### config.mk
export PLATFORM = ihp-sg13g2
export DESIGN_NAME = rf_commit_queue_flat
export DESIGN_NICKNAME = d
export VERILOG_FILES = /design/src/rtl/rf_commit_queue_pkg.sv /design/src/rtl/rf_commit_queue_if.sv /design/src/rtl/rf_commit_slot_array.sv /design/src/rtl/rf_commit_queue.sv /design/src/flat_wrapper.sv
export SDC_FILE = /design/constraint.sdc
export NUM_CORES = 1
export LEC_CHECK = 0
export ABC_CLOCK_PERIOD_IN_PS = 1100
export BUFFER_PORTS_ARGS = -buffer_cell sg13g2_buf_2
export CAP_MARGIN = 15
export CORE_MARGIN = 30
export CORE_UTILIZATION = 30
export DETAILED_ROUTE_END_ITERATION = 10
export GPL_TIMING_DRIVEN = 0
export REMOVE_ABC_BUFFERS = 1
export SLEW_MARGIN = 40
export SYNTH_ARGS = -nofsm -noshare
export SYNTH_HDL_FRONTEND = slang
export SYNTH_SLANG_ARGS = --single-unit
export TNS_END_PERCENT = 5
### constraint.sdc
create_clock -name CLK -period 1.1 [get_ports CLK]
set_input_delay 0.055 -clock CLK [delete_from_list [all_inputs] [get_ports CLK]]
set_output_delay 0.055 -clock CLK [all_outputs]
set_load 0.005 [all_outputs]
### src/rtl/rf_commit_queue_pkg.sv
// rf_commit_queue_pkg: shared types and constants for the RF commit queue.
//   NAME_W / ADDR_W : default write-name and register-address widths
//   DEPTH           : queue depth, equal to the RF name count (2**NAME_W)
//   commit_entry_t  : per-slot storage {valid, done, addr}
//   next_name()     : modulo-DEPTH increment of a name / pointer
package rf_commit_queue_pkg;

  localparam int unsigned NAME_W = 2;
  localparam int unsigned ADDR_W = 5;
  localparam int unsigned DEPTH  = 1 << NAME_W;
  localparam int unsigned CNT_W  = NAME_W + 1;

  typedef struct packed {
    logic              valid;
    logic              done;
    logic [ADDR_W-1:0] addr;
  } commit_entry_t;

  // Pointer width equals log2(DEPTH), so natural overflow is the wrap.
  function automatic logic [NAME_W-1:0] next_name(input logic [NAME_W-1:0] name);
    return NAME_W'(name + NAME_W'(1));
  endfunction

endpackage

### src/rtl/rf_commit_queue_if.sv
// rf_commit_queue_if: allocation, writeback-done and free handshake bundle.
//   master : RF/writeback side (drives ENQ_*, DONE_*, FREE_READY)
//   slave  : commit queue (drives ENQ_READY, FREE_*, COUNT, ERR)
interface rf_commit_queue_if
  import rf_commit_queue_pkg::*;
#(
  parameter int unsigned name_width = NAME_W,
  parameter int unsigned addr_width = ADDR_W
);

  logic                  ENQ_E;
  logic [name_width-1:0] ENQ_NAME;
  logic [addr_width-1:0] ENQ_ADDR;
  logic                  ENQ_READY;
  logic                  DONE_E_1;
  logic [name_width-1:0] DONE_NAME_1;
  logic                  DONE_E_2;
  logic [name_width-1:0] DONE_NAME_2;
  logic                  FREE_E;
  logic [name_width-1:0] FREE_NAME;
  logic [addr_width-1:0] FREE_ADDR;
  logic                  FREE_READY;
  logic [name_width:0]   COUNT;
  logic                  ERR;

  modport master (
    output ENQ_E, ENQ_NAME, ENQ_ADDR,
    output DONE_E_1, DONE_NAME_1, DONE_E_2, DONE_NAME_2,
    output FREE_READY,
    input  ENQ_READY, FREE_E, FREE_NAME, FREE_ADDR, COUNT, ERR
  );

  modport slave (
    input  ENQ_E, ENQ_NAME, ENQ_ADDR,
    input  DONE_E_1, DONE_NAME_1, DONE_E_2, DONE_NAME_2,
    input  FREE_READY,
    output ENQ_READY, FREE_E, FREE_NAME, FREE_ADDR, COUNT, ERR
  );

endinterface

### src/rtl/rf_commit_slot_array.sv
// rf_commit_slot_array: per-name valid/done/addr storage.
//   CLK, RST                  : clock, synchronous active-high reset
//   enq_e_i/enq_name_i/addr   : allocate slot (valid=1, done=0, addr)
//   done_e{1,2}_i/name        : mark slot done if it is valid
//   clr_e_i/clr_name_i        : release slot (valid=0, done=0)
//   slot_o                    : registered slot contents
module rf_commit_slot_array
  import rf_commit_queue_pkg::*;
(
  input  logic              CLK,
  input  logic              RST,
  input  logic              enq_e_i,
  input  logic [NAME_W-1:0] enq_name_i,
  input  logic [ADDR_W-1:0] enq_addr_i,
  input  logic              done_e1_i,
  input  logic [NAME_W-1:0] done_name1_i,
  input  logic              done_e2_i,
  input  logic [NAME_W-1:0] done_name2_i,
  input  logic              clr_e_i,
  input  logic [NAME_W-1:0] clr_name_i,
  output commit_entry_t     slot_o [DEPTH]
);

  commit_entry_t slot_q [DEPTH];
  commit_entry_t slot_d [DEPTH];

  // Write priority: done-set, then enqueue (its done=0 wins), then clear.
  always_comb begin
    slot_d = slot_q;
    if (done_e1_i && slot_q[done_name1_i].valid) begin
      slot_d[done_name1_i].done = 1'b1;
    end
    if (done_e2_i && slot_q[done_name2_i].valid) begin
      slot_d[done_name2_i].done = 1'b1;
    end
    if (enq_e_i) begin
      slot_d[enq_name_i].valid = 1'b1;
      slot_d[enq_name_i].done  = 1'b0;
      slot_d[enq_name_i].addr  = enq_addr_i;
    end
    if (clr_e_i) begin
      slot_d[clr_name_i].valid = 1'b0;
      slot_d[clr_name_i].done  = 1'b0;
    end
  end

  // Slot storage register.
  always_ff @(posedge CLK) begin
    if (RST) begin
      for (int i = 0; i < int'(DEPTH); i++) begin
        slot_q[i] <= '0;
      end
    end else begin
      slot_q <= slot_d;
    end
  end

  assign slot_o = slot_q;

endmodule

### src/rtl/rf_commit_queue.sv
// rf_commit_queue: in-order commit sequencer behind a bypass RF write queue.
// Records allocated names, collects writeback-done notifications from two
// ports and frees entries to the RF strictly in allocation order.
//   CLK, RST : clock, synchronous active-high reset
//   cq       : slave side of rf_commit_queue_if (ENQ_*, DONE_*, FREE_*,
//              COUNT, ERR)
// Build option: define COMMIT_QUEUE_CHECK_EN to build the sticky protocol
// checker driving ERR; otherwise ERR is tied low.
// name_width/addr_width must match the package NAME_W/ADDR_W.
module rf_commit_queue
  import rf_commit_queue_pkg::*;
#(
  parameter int unsigned name_width = NAME_W,
  parameter int unsigned addr_width = ADDR_W
)(
  input  logic             CLK,
  input  logic             RST,
  rf_commit_queue_if.slave cq
);

  localparam int unsigned CW = name_width + 1;

  logic [name_width-1:0] head_q, head_d;
  logic [name_width-1:0] tail_q, tail_d;
  logic [CW-1:0]         count_q, count_d;
  commit_entry_t         slot [DEPTH];

  logic enq_ready;
  logic enq_fire;
  logic free_e;
  logic pop_fire;

  // Handshakes; FREE_E and ENQ_READY depend on registered state only.
  assign enq_ready = (count_q != CW'(DEPTH));
  assign enq_fire  = cq.ENQ_E & enq_ready;
  assign free_e    = slot[head_q].valid & slot[head_q].done;
  assign pop_fire  = free_e & cq.FREE_READY;

  rf_commit_slot_array u_slots (
    .CLK          (CLK),
    .RST          (RST),
    .enq_e_i      (enq_fire),
    .enq_name_i   (NAME_W'(tail_q)),
    .enq_addr_i   (ADDR_W'(cq.ENQ_ADDR)),
    .done_e1_i    (cq.DONE_E_1),
    .done_name1_i (NAME_W'(cq.DONE_NAME_1)),
    .done_e2_i    (cq.DONE_E_2),
    .done_name2_i (NAME_W'(cq.DONE_NAME_2)),
    .clr_e_i      (pop_fire),
    .clr_name_i   (NAME_W'(head_q)),
    .slot_o       (slot)
  );

  // Pointer and occupancy next state.
  always_comb begin
    head_d  = head_q;
    tail_d  = tail_q;
    count_d = count_q;
    if (enq_fire) begin
      tail_d = name_width'(next_name(NAME_W'(tail_q)));
    end
    if (pop_fire) begin
      head_d = name_width'(next_name(NAME_W'(head_q)));
    end
    case ({enq_fire, pop_fire})
      2'b10:   count_d = count_q + CW'(1);
      2'b01:   count_d = count_q - CW'(1);
      default: count_d = count_q;
    endcase
  end

  // Pointer and occupancy registers.
  always_ff @(posedge CLK) begin
    if (RST) begin
      head_q  <= '0;
      tail_q  <= '0;
      count_q <= '0;
    end else begin
      head_q  <= head_d;
      tail_q  <= tail_d;
      count_q <= count_d;
    end
  end

  assign cq.ENQ_READY = enq_ready;
  assign cq.FREE_E    = free_e;
  assign cq.FREE_NAME = head_q;
  assign cq.FREE_ADDR = addr_width'(slot[head_q].addr);
  assign cq.COUNT     = count_q;

`ifdef COMMIT_QUEUE_CHECK_EN
  logic err_q, err_d;
  logic proto_err;

  // Protocol violations: out-of-order name, enqueue while full, done on an
  // unallocated slot, done on the slot being allocated this cycle.
  always_comb begin
    proto_err = 1'b0;
    if (cq.ENQ_E && (cq.ENQ_NAME != tail_q)) proto_err = 1'b1;
    if (cq.ENQ_E && !enq_ready)              proto_err = 1'b1;
    if (cq.DONE_E_1 && !slot[cq.DONE_NAME_1].valid) proto_err = 1'b1;
    if (cq.DONE_E_2 && !slot[cq.DONE_NAME_2].valid) proto_err = 1'b1;
    if (cq.DONE_E_1 && enq_fire && (cq.DONE_NAME_1 == tail_q)) proto_err = 1'b1;
    if (cq.DONE_E_2 && enq_fire && (cq.DONE_NAME_2 == tail_q)) proto_err = 1'b1;
    err_d = err_q | proto_err;
  end

  // Sticky error flag, cleared only by reset.
  always_ff @(posedge CLK) begin
    if (RST) begin
      err_q <= 1'b0;
    end else begin
      err_q <= err_d;
    end
  end

  assign cq.ERR = err_q;
`else
  // ENQ_NAME is only consumed by the checker; slot index comes from tail.
  logic unused_enq_name;
  assign unused_enq_name = ^cq.ENQ_NAME;
  assign cq.ERR = 1'b0;
`endif

endmodule

### src/flat_wrapper.sv
// flat-port wrapper written by rule: the top's interface ports become plain ports
module rf_commit_queue_flat import rf_commit_queue_pkg::*;
#(
  parameter int unsigned name_width = NAME_W,
  parameter int unsigned addr_width = ADDR_W
)
  (CLK, RST, cq_ENQ_E, cq_ENQ_NAME, cq_ENQ_ADDR, cq_DONE_E_1, cq_DONE_NAME_1, cq_DONE_E_2, cq_DONE_NAME_2, cq_FREE_READY, cq_ENQ_READY, cq_FREE_E, cq_FREE_NAME, cq_FREE_ADDR, cq_COUNT, cq_ERR);
  rf_commit_queue_if #(.name_width(name_width), .addr_width(addr_width)) cq_i ();
  input  logic CLK;
  input  logic RST;
  input wire logic [$bits(cq_i.ENQ_E)-1:0] cq_ENQ_E;
  input wire logic [$bits(cq_i.ENQ_NAME)-1:0] cq_ENQ_NAME;
  input wire logic [$bits(cq_i.ENQ_ADDR)-1:0] cq_ENQ_ADDR;
  input wire logic [$bits(cq_i.DONE_E_1)-1:0] cq_DONE_E_1;
  input wire logic [$bits(cq_i.DONE_NAME_1)-1:0] cq_DONE_NAME_1;
  input wire logic [$bits(cq_i.DONE_E_2)-1:0] cq_DONE_E_2;
  input wire logic [$bits(cq_i.DONE_NAME_2)-1:0] cq_DONE_NAME_2;
  input wire logic [$bits(cq_i.FREE_READY)-1:0] cq_FREE_READY;
  output wire logic [$bits(cq_i.ENQ_READY)-1:0] cq_ENQ_READY;
  output wire logic [$bits(cq_i.FREE_E)-1:0] cq_FREE_E;
  output wire logic [$bits(cq_i.FREE_NAME)-1:0] cq_FREE_NAME;
  output wire logic [$bits(cq_i.FREE_ADDR)-1:0] cq_FREE_ADDR;
  output wire logic [$bits(cq_i.COUNT)-1:0] cq_COUNT;
  output wire logic [$bits(cq_i.ERR)-1:0] cq_ERR;
  assign cq_i.ENQ_E = cq_ENQ_E;
  assign cq_i.ENQ_NAME = cq_ENQ_NAME;
  assign cq_i.ENQ_ADDR = cq_ENQ_ADDR;
  assign cq_i.DONE_E_1 = cq_DONE_E_1;
  assign cq_i.DONE_NAME_1 = cq_DONE_NAME_1;
  assign cq_i.DONE_E_2 = cq_DONE_E_2;
  assign cq_i.DONE_NAME_2 = cq_DONE_NAME_2;
  assign cq_i.FREE_READY = cq_FREE_READY;
  assign cq_ENQ_READY = cq_i.ENQ_READY;
  assign cq_FREE_E = cq_i.FREE_E;
  assign cq_FREE_NAME = cq_i.FREE_NAME;
  assign cq_FREE_ADDR = cq_i.FREE_ADDR;
  assign cq_COUNT = cq_i.COUNT;
  assign cq_ERR = cq_i.ERR;
  rf_commit_queue #(.name_width(name_width), .addr_width(addr_width)) u_core (.CLK(CLK), .RST(RST), .cq(cq_i));
endmodule
==> results of run 1 <==
==> per-stage QoR <==
step                setup WS [ns]  hold WS [ns]  power, mW  utilization
global route             -0.00805        0.0166       2.80        0.369
floorplan                 -0.0488         0.108       1.96            -
finish                     0.0214        0.0260       2.69        0.369
detailed placement         -0.320         0.256       2.06        0.341
global placement           -0.401         0.254       2.04        0.335
CTS                        0.0136        0.0131       2.70        0.364
==> flip-flops by register name (all words and copies together), names as in the netlist <==
name	count
u_core.u_slots.slot_o	28
u_core.cq.COUNT	3
u_core.cq.FREE_NAME	2
u_core.tail_q	2
==> kinds of logic (layout without fill, tap and decap cells) <==
kind of cell	after synthesis	in the layout
AOI/OAI and AO/OA	33	33
xor gates and xnor gates	3	3
buffers and inverters	19	72
DFF	35	35
muxes	19	19
other	2	36
and+or+nand+nor	79	79
==> worst paths after layout <==
check	from	slack (ns)	end	cells past startpoint
hold / removal	cq_ENQ_ADDR[0]	0.03	u_core.u_slots.slot_o[21]	3
hold reg to reg	u_core.u_slots.slot_o[26]	0.29	u_core.u_slots.slot_o[26]	2
setup reg to reg	u_core.cq.FREE_NAME[1]	0.02	u_core.cq.COUNT[1]	5
setup / recovery	u_core.cq.FREE_NAME[1]	0.02	u_core.cq.COUNT[1]	5
==> worst max-delay path: cells and delay by family (launching register included) <==
family,cells,cell delay [ns]
flops,1,0.26
buf+inv,1,0.12
mux,3,0.49
simple gates,1,0.08
==> per-layer routing <==
layer	GRT usage	up-vias	share of wire
Metal1	-	820	-
Metal3	0.0519	24	0.43
Metal5	0	-	0.0011
Metal4	0	3	0.018
Metal2	0.0841	642	0.55
==> what timing repair did <==
action,4_1_cts,5_1_grt
pin swaps,4,4
setup buffers,9,5
gates resized for setup,7,4
endpoints found under the setup margin,37,27
==> synth_stat cells <==
library cell / count / area (µm²)
sg13g2_or2_1: 2 / 18.1
sg13g2_mux2_1: 13 / 236
sg13g2_a21oi_2: 1 / 14.5
sg13g2_a21oi_1: 19 / 172
sg13g2_a22oi_1: 2 / 21.7
sg13g2_or3_1: 1 / 12.7
sg13g2_tielo: 1 / 7.26
sg13g2_nand2b_1: 8 / 72.6
sg13g2_buf_2: 3 / 27.2
sg13g2_tiehi: 1 / 7.26
sg13g2_nand3b_1: 2 / 25.4
sg13g2_and3_1: 2 / 25.4
sg13g2_o21ai_1: 10 / 90.7
sg13g2_nor2_1: 11 / 79.8
sg13g2_nor4_1: 1 / 10.9
sg13g2_buf_1: 5 / 36.3
sg13g2_inv_1: 8 / 43.5
sg13g2_nor3_1: 4 / 36.3
sg13g2_nor2b_1: 3 / 27.2
sg13g2_nand3_1: 6 / 54.4
sg13g2_mux4_1: 6 / 229
sg13g2_xnor2_1: 3 / 43.5
sg13g2_nand2_1: 21 / 152
sg13g2_inv_8: 1 / 18.1
sg13g2_nand2_2: 1 / 10.9
sg13g2_nand4_1: 1 / 10.9
sg13g2_buf_16: 1 / 45.4
sg13g2_buf_8: 1 / 23.6
sg13g2_dfrbpq_1: 35 / 1710
sg13g2_a21o_1: 1 / 12.7
sg13g2_and2_1: 16 / 145
==> where the power goes <==
group	internal, mW	switching, mW
clock network	0.313	0.318
logic	0.119	0.119
registers	1.79	0.0291
total	2.22	0.466
==> cell type report <==
cell class / instances / share of cell area
clock buffer: 9 / 0.0314
clock inverter: 5 / 0.00654
inverter: 9 / 0.0148
multi-input combinational: 134 / 0.364
sequential: 35 / 0.414
tie: 36 / 0.0628
timing repair buffer: 49 / 0.106
==> results_tabular.tex, run 1 <==
\begin{tabular}{lr}
\hline
Metric & Value \\
\hline
\multicolumn{2}{l}{\textbf{Power}} \\
Leakage dissipation & between 400 and 500 nW \\
Pwr per Cell Area & 647 nW/µm² \\
Worst supply voltage drop on vdd & approximately 0.0034 V \\
\multicolumn{2}{l}{\textbf{Final layout}} \\
Commonest cells after routing, fill and taps aside & 35 x sg13g2\_tiehi, 31 x sg13g2\_buf\_2, 31 x sg13g2\_dfrbpq\_1, 21 x sg13g2\_nand2\_1, 19 x sg13g2\_a21oi\_1 \\
Most common library cell in the layout ignoring fill and taps & sg13g2\_tiehi \\
Number of diodes & 0 \\
Fillers & 743 \\
Number of non-filler instances in the completed layout & between 200 and 300 \\
Final net count & 291 \\
Area occupied by registers & 1720 µm² \\
Combined area of the multi-input logic cells & between 1500 and 2000 µm² \\
Final Cell Area & roughly 4200 µm² \\
Synth-to-layout area growth & 21.4\% \\
Share of layout cells above drive strength 1 & 0.188 \\
\multicolumn{2}{l}{\textbf{CTS}} \\
Number of clock buffers inserted by TritonCTS & 9 \\
Max clock buf depth & 2 \\
Htree depth & 3 \\
CTS tree & built \\
Clock latency reported for the late side of the worst-skew pair & 0.23 ns \\
Clock root buffer master & sg13g2\_buf\_4 \\
Post-cts hold buffer count & 0 \\
Clock-pin slew on the worst setup and hold paths & about 0.04 ns \\
Sinks on the clock net & 35 \\
\multicolumn{2}{l}{\textbf{Synthesis}} \\
Largest family of logic cells by synthesized area & simple AND/OR/NAND/NOR gates \\
Area fraction in compound gates after synthesis & 0.0911 \\
Share of synthesized area occupied by flip-flops and latches & 0.501 \\
Distinct cells, synth & 31 \\
Number of storage elements in the synthesis netlist & 35 \\
Number of warnings issued by yosys & 1 \\
Multiplexer share of the synthesized area & 0.136 \\
Simple-gate portion of the synthesized area & 0.199 \\
Post-Syn Area per Cell & approximately 18 µm² \\
Mapped cell area & $\sim$3400 µm² \\
XOR/XNOR Fraction of Synth Area & 0.0127 \\
Gate Count Post-Synth & 190 \\
\multicolumn{2}{l}{\textbf{Place}} \\
Final HPWL from detailed placement & roughly 4.9 mm \\
RePlAce Congestion & 0.493 \\
Count of input and output buffers & 26 \\
Post-placement cell area & around 3800 µm² \\
Placed cell count & 250 \\
\multicolumn{2}{l}{\textbf{Drt}} \\
Number of routed nets with antenna violations & 0 \\
WL Metal3 & around 2.8 mm \\
Routed vias & 1489 \\
Remaining routing DRC violations & 0 \\
Number of iterations in the first detailed-routing pass & 4 \\
Routed wire length on Metal4 & about 120 µm \\
Number of DRC violations after detailed-routing iteration 0 & 97 \\
Wire length the detailed router placed on Metal2 & 3.68 mm \\
Via density & 5.38 \\
Wire length after detailed routing & around 6.7 mm \\
Routed wirelength normalized by instance count & 24.0 µm \\
\multicolumn{2}{l}{\textbf{Global routing}} \\
Initial antenna violation count & 0 \\
Largest net degree at the start of global routing & 9 \\
Wire length of the first global-routing pass & 10.1 mm \\
Via count of the first global-routing pass & 1530 \\
Global-route usage over all layers & 0.0331 \\
Global route total overflow & 0 \\
\multicolumn{2}{l}{\textbf{Critical path}} \\
Critical-path cell with the highest stage delay & sg13g2\_dfrbpq\_2 \\
Nature of the critical path endpoint & register \\
Max stage delay on crit path & roughly 0.26 ns \\
Most prevalent standard cell on the critical path & sg13g2\_mux2\_1 \\
Worst EP arrival & 1.19 ns \\
Category of the critical setup timing path & reg -> reg \\
Required time at the endpoint of the critical path & $\sim$1.2 ns \\
Series of cell instances along the critical path & buf\_8, mux4\_1, nand2\_2, mux2\_1, mux2\_1 \\
Critical-path maximum fanout & 8 \\
Crit start category & register \\
\multicolumn{2}{l}{\textbf{Die}} \\
Area of the core region & 11300 µm² \\
Horizontal extent of the die & 167 µm \\
Area enclosed by the die boundary & $\sim$28000 µm² \\
Top-Level Pins & 30 \\
Number of placement rows & 28 \\
Die H & between 150 and 200 µm \\
Tapcells inserted & 0 \\
Initial cell density of the core & 0.304 \\
\multicolumn{2}{l}{\textbf{STA}} \\
Max-fanout violation count & 0 \\
Transition at the pin with the smallest max-transition slack & between 0.2 and 0.25 ns \\
Worst-case clock skew & between 0.004 and 0.005 ns \\
Setup violators final & 0 \\
Final Hold Viols & 0 \\
Number of pins with negative max-slew slack in the final report & 0 \\
Fraction of the cycle the final worst path needs & 0.981 \\
Total Negative Setup Slacks & 0 ns \\
Max transition margin & 0.916 \\
Final min period & roughly 1.1 ns \\
Setup repair after global routing missed its margin & true \\
Timing-limited maximum frequency & around 930 MHz \\
\multicolumn{2}{l}{\textbf{Run status}} \\
Status & finished, final reports clean \\
\multicolumn{2}{l}{\textbf{Run}} \\
MaxCap Viol Count & 0 \\
\multicolumn{2}{l}{\textbf{Min path}} \\
Hold Path Class & in -> reg \\
\hline
\end{tabular}
No activity file was read; power rests on OpenSTA's default activity.
==> run 2: changes to the inputs <==
--- a/config.mk
+++ b/config.mk
@@ -10,6 +10,7 @@
 export CAP_MARGIN = 15
 export CORE_MARGIN = 30
 export CORE_UTILIZATION = 30
+export CTS_BUF_LIST = sg13g2_buf_8 sg13g2_buf_16
 export DETAILED_ROUTE_END_ITERATION = 10
 export GPL_TIMING_DRIVEN = 0
 export REMOVE_ABC_BUFFERS = 1
==> run 2 against run 1 <==
Compared with the run above:
- the flow now finishes with violations (negative setup slack)
- final area rose by 0.65%
- total power rose by 13%
- routed wire length up 0.75%
- largest power group unchanged
==> results_tabular.tex, run 2 (same netlist as run 1, synthesis figures left out) <==
\begin{tabular}{lr}
\hline
Metric & Value \\
\hline
\multicolumn{2}{l}{\textbf{Min path}} \\
Hold Path Class & in -> reg \\
Worst hold path stage count & 3 \\
\multicolumn{2}{l}{\textbf{Die}} \\
Area of the core region & approximately 11000 µm² \\
Horizontal extent of the die & approximately 170 µm \\
Tapcells inserted & 0 \\
Die H & $\sim$170 µm \\
Top-Level Pins & 30 \\
Area enclosed by the die boundary & 27800 µm² \\
Number of placement rows & 28 \\
Initial cell density of the core & 0.304 \\
\multicolumn{2}{l}{\textbf{Critical path}} \\
Series of cell instances along the critical path & inv\_8, mux4\_1, nand2\_2, mux2\_1, mux2\_1 \\
CP top delay family & multiplexers \\
Max stage delay on crit path & between 0.3 and 0.4 ns \\
Number of gates on the worst path with buffers counted & 5 \\
Required time at the endpoint of the critical path & 1.15 ns \\
Critical-path maximum fanout & 8 \\
Category of the critical setup timing path & reg -> reg \\
Register-to-Register Setup Slack & -0.05 ns \\
Critical-path cell with the highest stage delay & sg13g2\_dfrbpq\_2 \\
Worst path buffer plus inverter count & 1 \\
Nature of the critical path endpoint & register \\
R2R depth & 5 \\
Crit start category & register \\
Worst EP arrival & about 1.2 ns \\
Most prevalent standard cell on the critical path & sg13g2\_mux2\_1 \\
\multicolumn{2}{l}{\textbf{Power}} \\
Leakage dissipation & $\sim$460 nW \\
Combinational share of power & 0.077 \\
Worst supply voltage drop on vdd & about 0.013 V \\
Pwr per Cell Area & between 700 and 800 nW/µm² \\
Fraction of power spent switching nets & 0.169 \\
Share of total power in sequential cells & 0.601 \\
Relative contribution of the clock network to total power & 0.323 \\
Power dissipated by switching net loads & between 0.5 and 0.6 mW \\
Internal power & around 2.5 mW \\
\multicolumn{2}{l}{\textbf{Global routing}} \\
Via count of the first global-routing pass & 1508 \\
Initial antenna violation count & 0 \\
Global route total overflow & 0 \\
Wire length of the first global-routing pass & between 10 and 15 mm \\
Global-route usage over all layers & 0.0329 \\
Largest net degree at the start of global routing & 9 \\
\multicolumn{2}{l}{\textbf{CTS}} \\
Clock-pin slew on the worst setup and hold paths & 0.03 ns \\
CTS tree & built \\
Max clock buf depth & 2 \\
Number of clock buffers inserted by TritonCTS & 9 \\
Clock latency reported for the late side of the worst-skew pair & about 0.17 ns \\
Clock root buffer master & sg13g2\_buf\_8 \\
Htree depth & 3 \\
Sinks on the clock net & 35 \\
Post-cts hold buffer count & 0 \\
\multicolumn{2}{l}{\textbf{Drt}} \\
Routed vias & 1429 \\
Via density & approximately 5.3 \\
Routed wirelength normalized by instance count & approximately 25 µm \\
Number of iterations in the first detailed-routing pass & 4 \\
Remaining routing DRC violations & 0 \\
Wire length after detailed routing & $\sim$6.7 mm \\
Number of routed nets with antenna violations & 0 \\
Number of DRC violations after detailed-routing iteration 0 & 53 \\
\multicolumn{2}{l}{\textbf{STA}} \\
Timing-limited maximum frequency & between 800 and 900 MHz \\
Number of pins with negative max-slew slack in the final report & 0 \\
Worst setup margin & -0.0483 ns \\
Worst-case clock skew & just under 0.003 ns \\
Max-fanout violation count & 0 \\
Fraction of the cycle the final worst path needs & 1.04 \\
Final min period & roughly 1.1 ns \\
Worst Hold Margin & between 0.08 and 0.09 ns \\
Setup violators final & 1 \\
Transition at the pin with the smallest max-transition slack & between 0.2 and 0.3 ns \\
Max transition margin & 0.882 \\
Final Hold Viols & 0 \\
Setup repair after global routing missed its margin & true \\
\multicolumn{2}{l}{\textbf{Final layout}} \\
Number of flip-flops under the largest register name & 28 \\
Commonest cells after routing, fill and taps aside & 35 x sg13g2\_tiehi, 32 x sg13g2\_dfrbpq\_1, 29 x sg13g2\_buf\_2, 21 x sg13g2\_nand2\_1, 19 x sg13g2\_a21oi\_1 \\
Fillers & 741 \\
Share of layout cells above drive strength 1 & 0.190 \\
Number of diodes & 0 \\
Final Cell Area & 4190 µm² \\
Final net count & $\sim$280 \\
Combined area of the multi-input logic cells & 1510 µm² \\
Synth-to-layout area growth & 22.2\% \\
Area occupied by registers & roughly 1700 µm² \\
Most common library cell in the layout ignoring fill and taps & sg13g2\_tiehi \\
\multicolumn{2}{l}{\textbf{Run status}} \\
Status & finished with violations \\
Failing checks & negative setup slack \\
\multicolumn{2}{l}{\textbf{Run}} \\
MaxCap Viol Count & 0 \\
\multicolumn{2}{l}{\textbf{Place}} \\
RePlAce Congestion & 0.493 \\
Post-placement cell area & 3850 µm² \\
Final HPWL from detailed placement & 4.86 mm \\
Count of input and output buffers & 26 \\
\hline
\end{tabular}
==> run 2: cell types whose count changed in the layout (fill, tap and decap cells not counted), moves of 2 or more <==
cell / delta
sg13g2_buf_1: -7
sg13g2_buf_2: -2
sg13g2_buf_4: -8
sg13g2_buf_8: +9
==> run 2: area by class of cell <==
| class | instances | area share |
|---|---|---|
| Timing Repair Buffer | 41 | 0.0928 |
| Clock buffer | 9 | 0.0507 |
| Clock inverter | 5 | 0.00650 |
| Tie cell | 36 | 0.0624 |
| Multi-Input combinational cell | 134 | 0.362 |
| Inverter | 9 | 0.0152 |
| Sequential cell | 35 | 0.411 |
==> run 2: final timing paths <==
kind	end	from
worst max-delay path	u_core.cq.COUNT[1]	u_core.cq.FREE_NAME[0]
worst min-delay path	u_core.u_slots.slot_o[23]	cq_ENQ_ADDR[2]
worst min register to register	u_core.u_slots.slot_o[26]	u_core.u_slots.slot_o[26]
worst max register to register	u_core.cq.COUNT[1]	u_core.cq.FREE_NAME[0]
==> run 2: what timing repair did <==
action / 4_1_cts / 5_1_grt
setup buffers: 3 / 2
pin swaps: 5 / 8
endpoints found under the setup margin: 35 / 25
resized for setup: 9 / 5
==> run 2: metal layers <==
| metal | routed length, µm | track usage | up-vias |
|---|---|---|---|
| Metal1 | - | - | 800 |
| Metal2 | 3900 | 0.0833 | 623 |
| Metal3 | 2770 | 0.0517 | 6 |
| Metal4 | 34 | 0 | 0 |
| Metal5 | 0 | 0 | - |
==> run 2: tightest hold or removal path, stage by stage <==
cell,delay (ns)
sg13g2_buf_2,0.07
sg13g2_nand2_1,0.04
sg13g2_a21oi_1,0.05
==> run 2: power groups by stage <==
stage | Combinational, mW | Sequential (mW) | Clock, mW
floorplan | 0.134 | 1.83 | 0
global placement | 0.210 | 1.83 | 0
detailed placement | 0.220 | 1.84 | 0
CTS | 0.225 | 1.82 | 1.01
global route | 0.259 | 1.83 | 1.06
finish | 0.233 | 1.83 | 0.980
==> run 2: metrics by stage <==
stage | worst slack [ns] | utilization | setup TNS [ns] | instances | total power, mW
floorplan | -0.0488 | - | -0.174 | 214 | 1.96
global placement | -0.401 | 0.335 | -6.38 | 240 | 2.04
detailed placement | -0.320 | 0.341 | -4.96 | 250 | 2.06
CTS | -0.202 | 0.367 | -1.22 | 267 | 3.06
global route | -0.0720 | 0.371 | -0.498 | 269 | 3.15
finish | -0.0483 | 0.371 | -0.0483 | 269 | 3.04
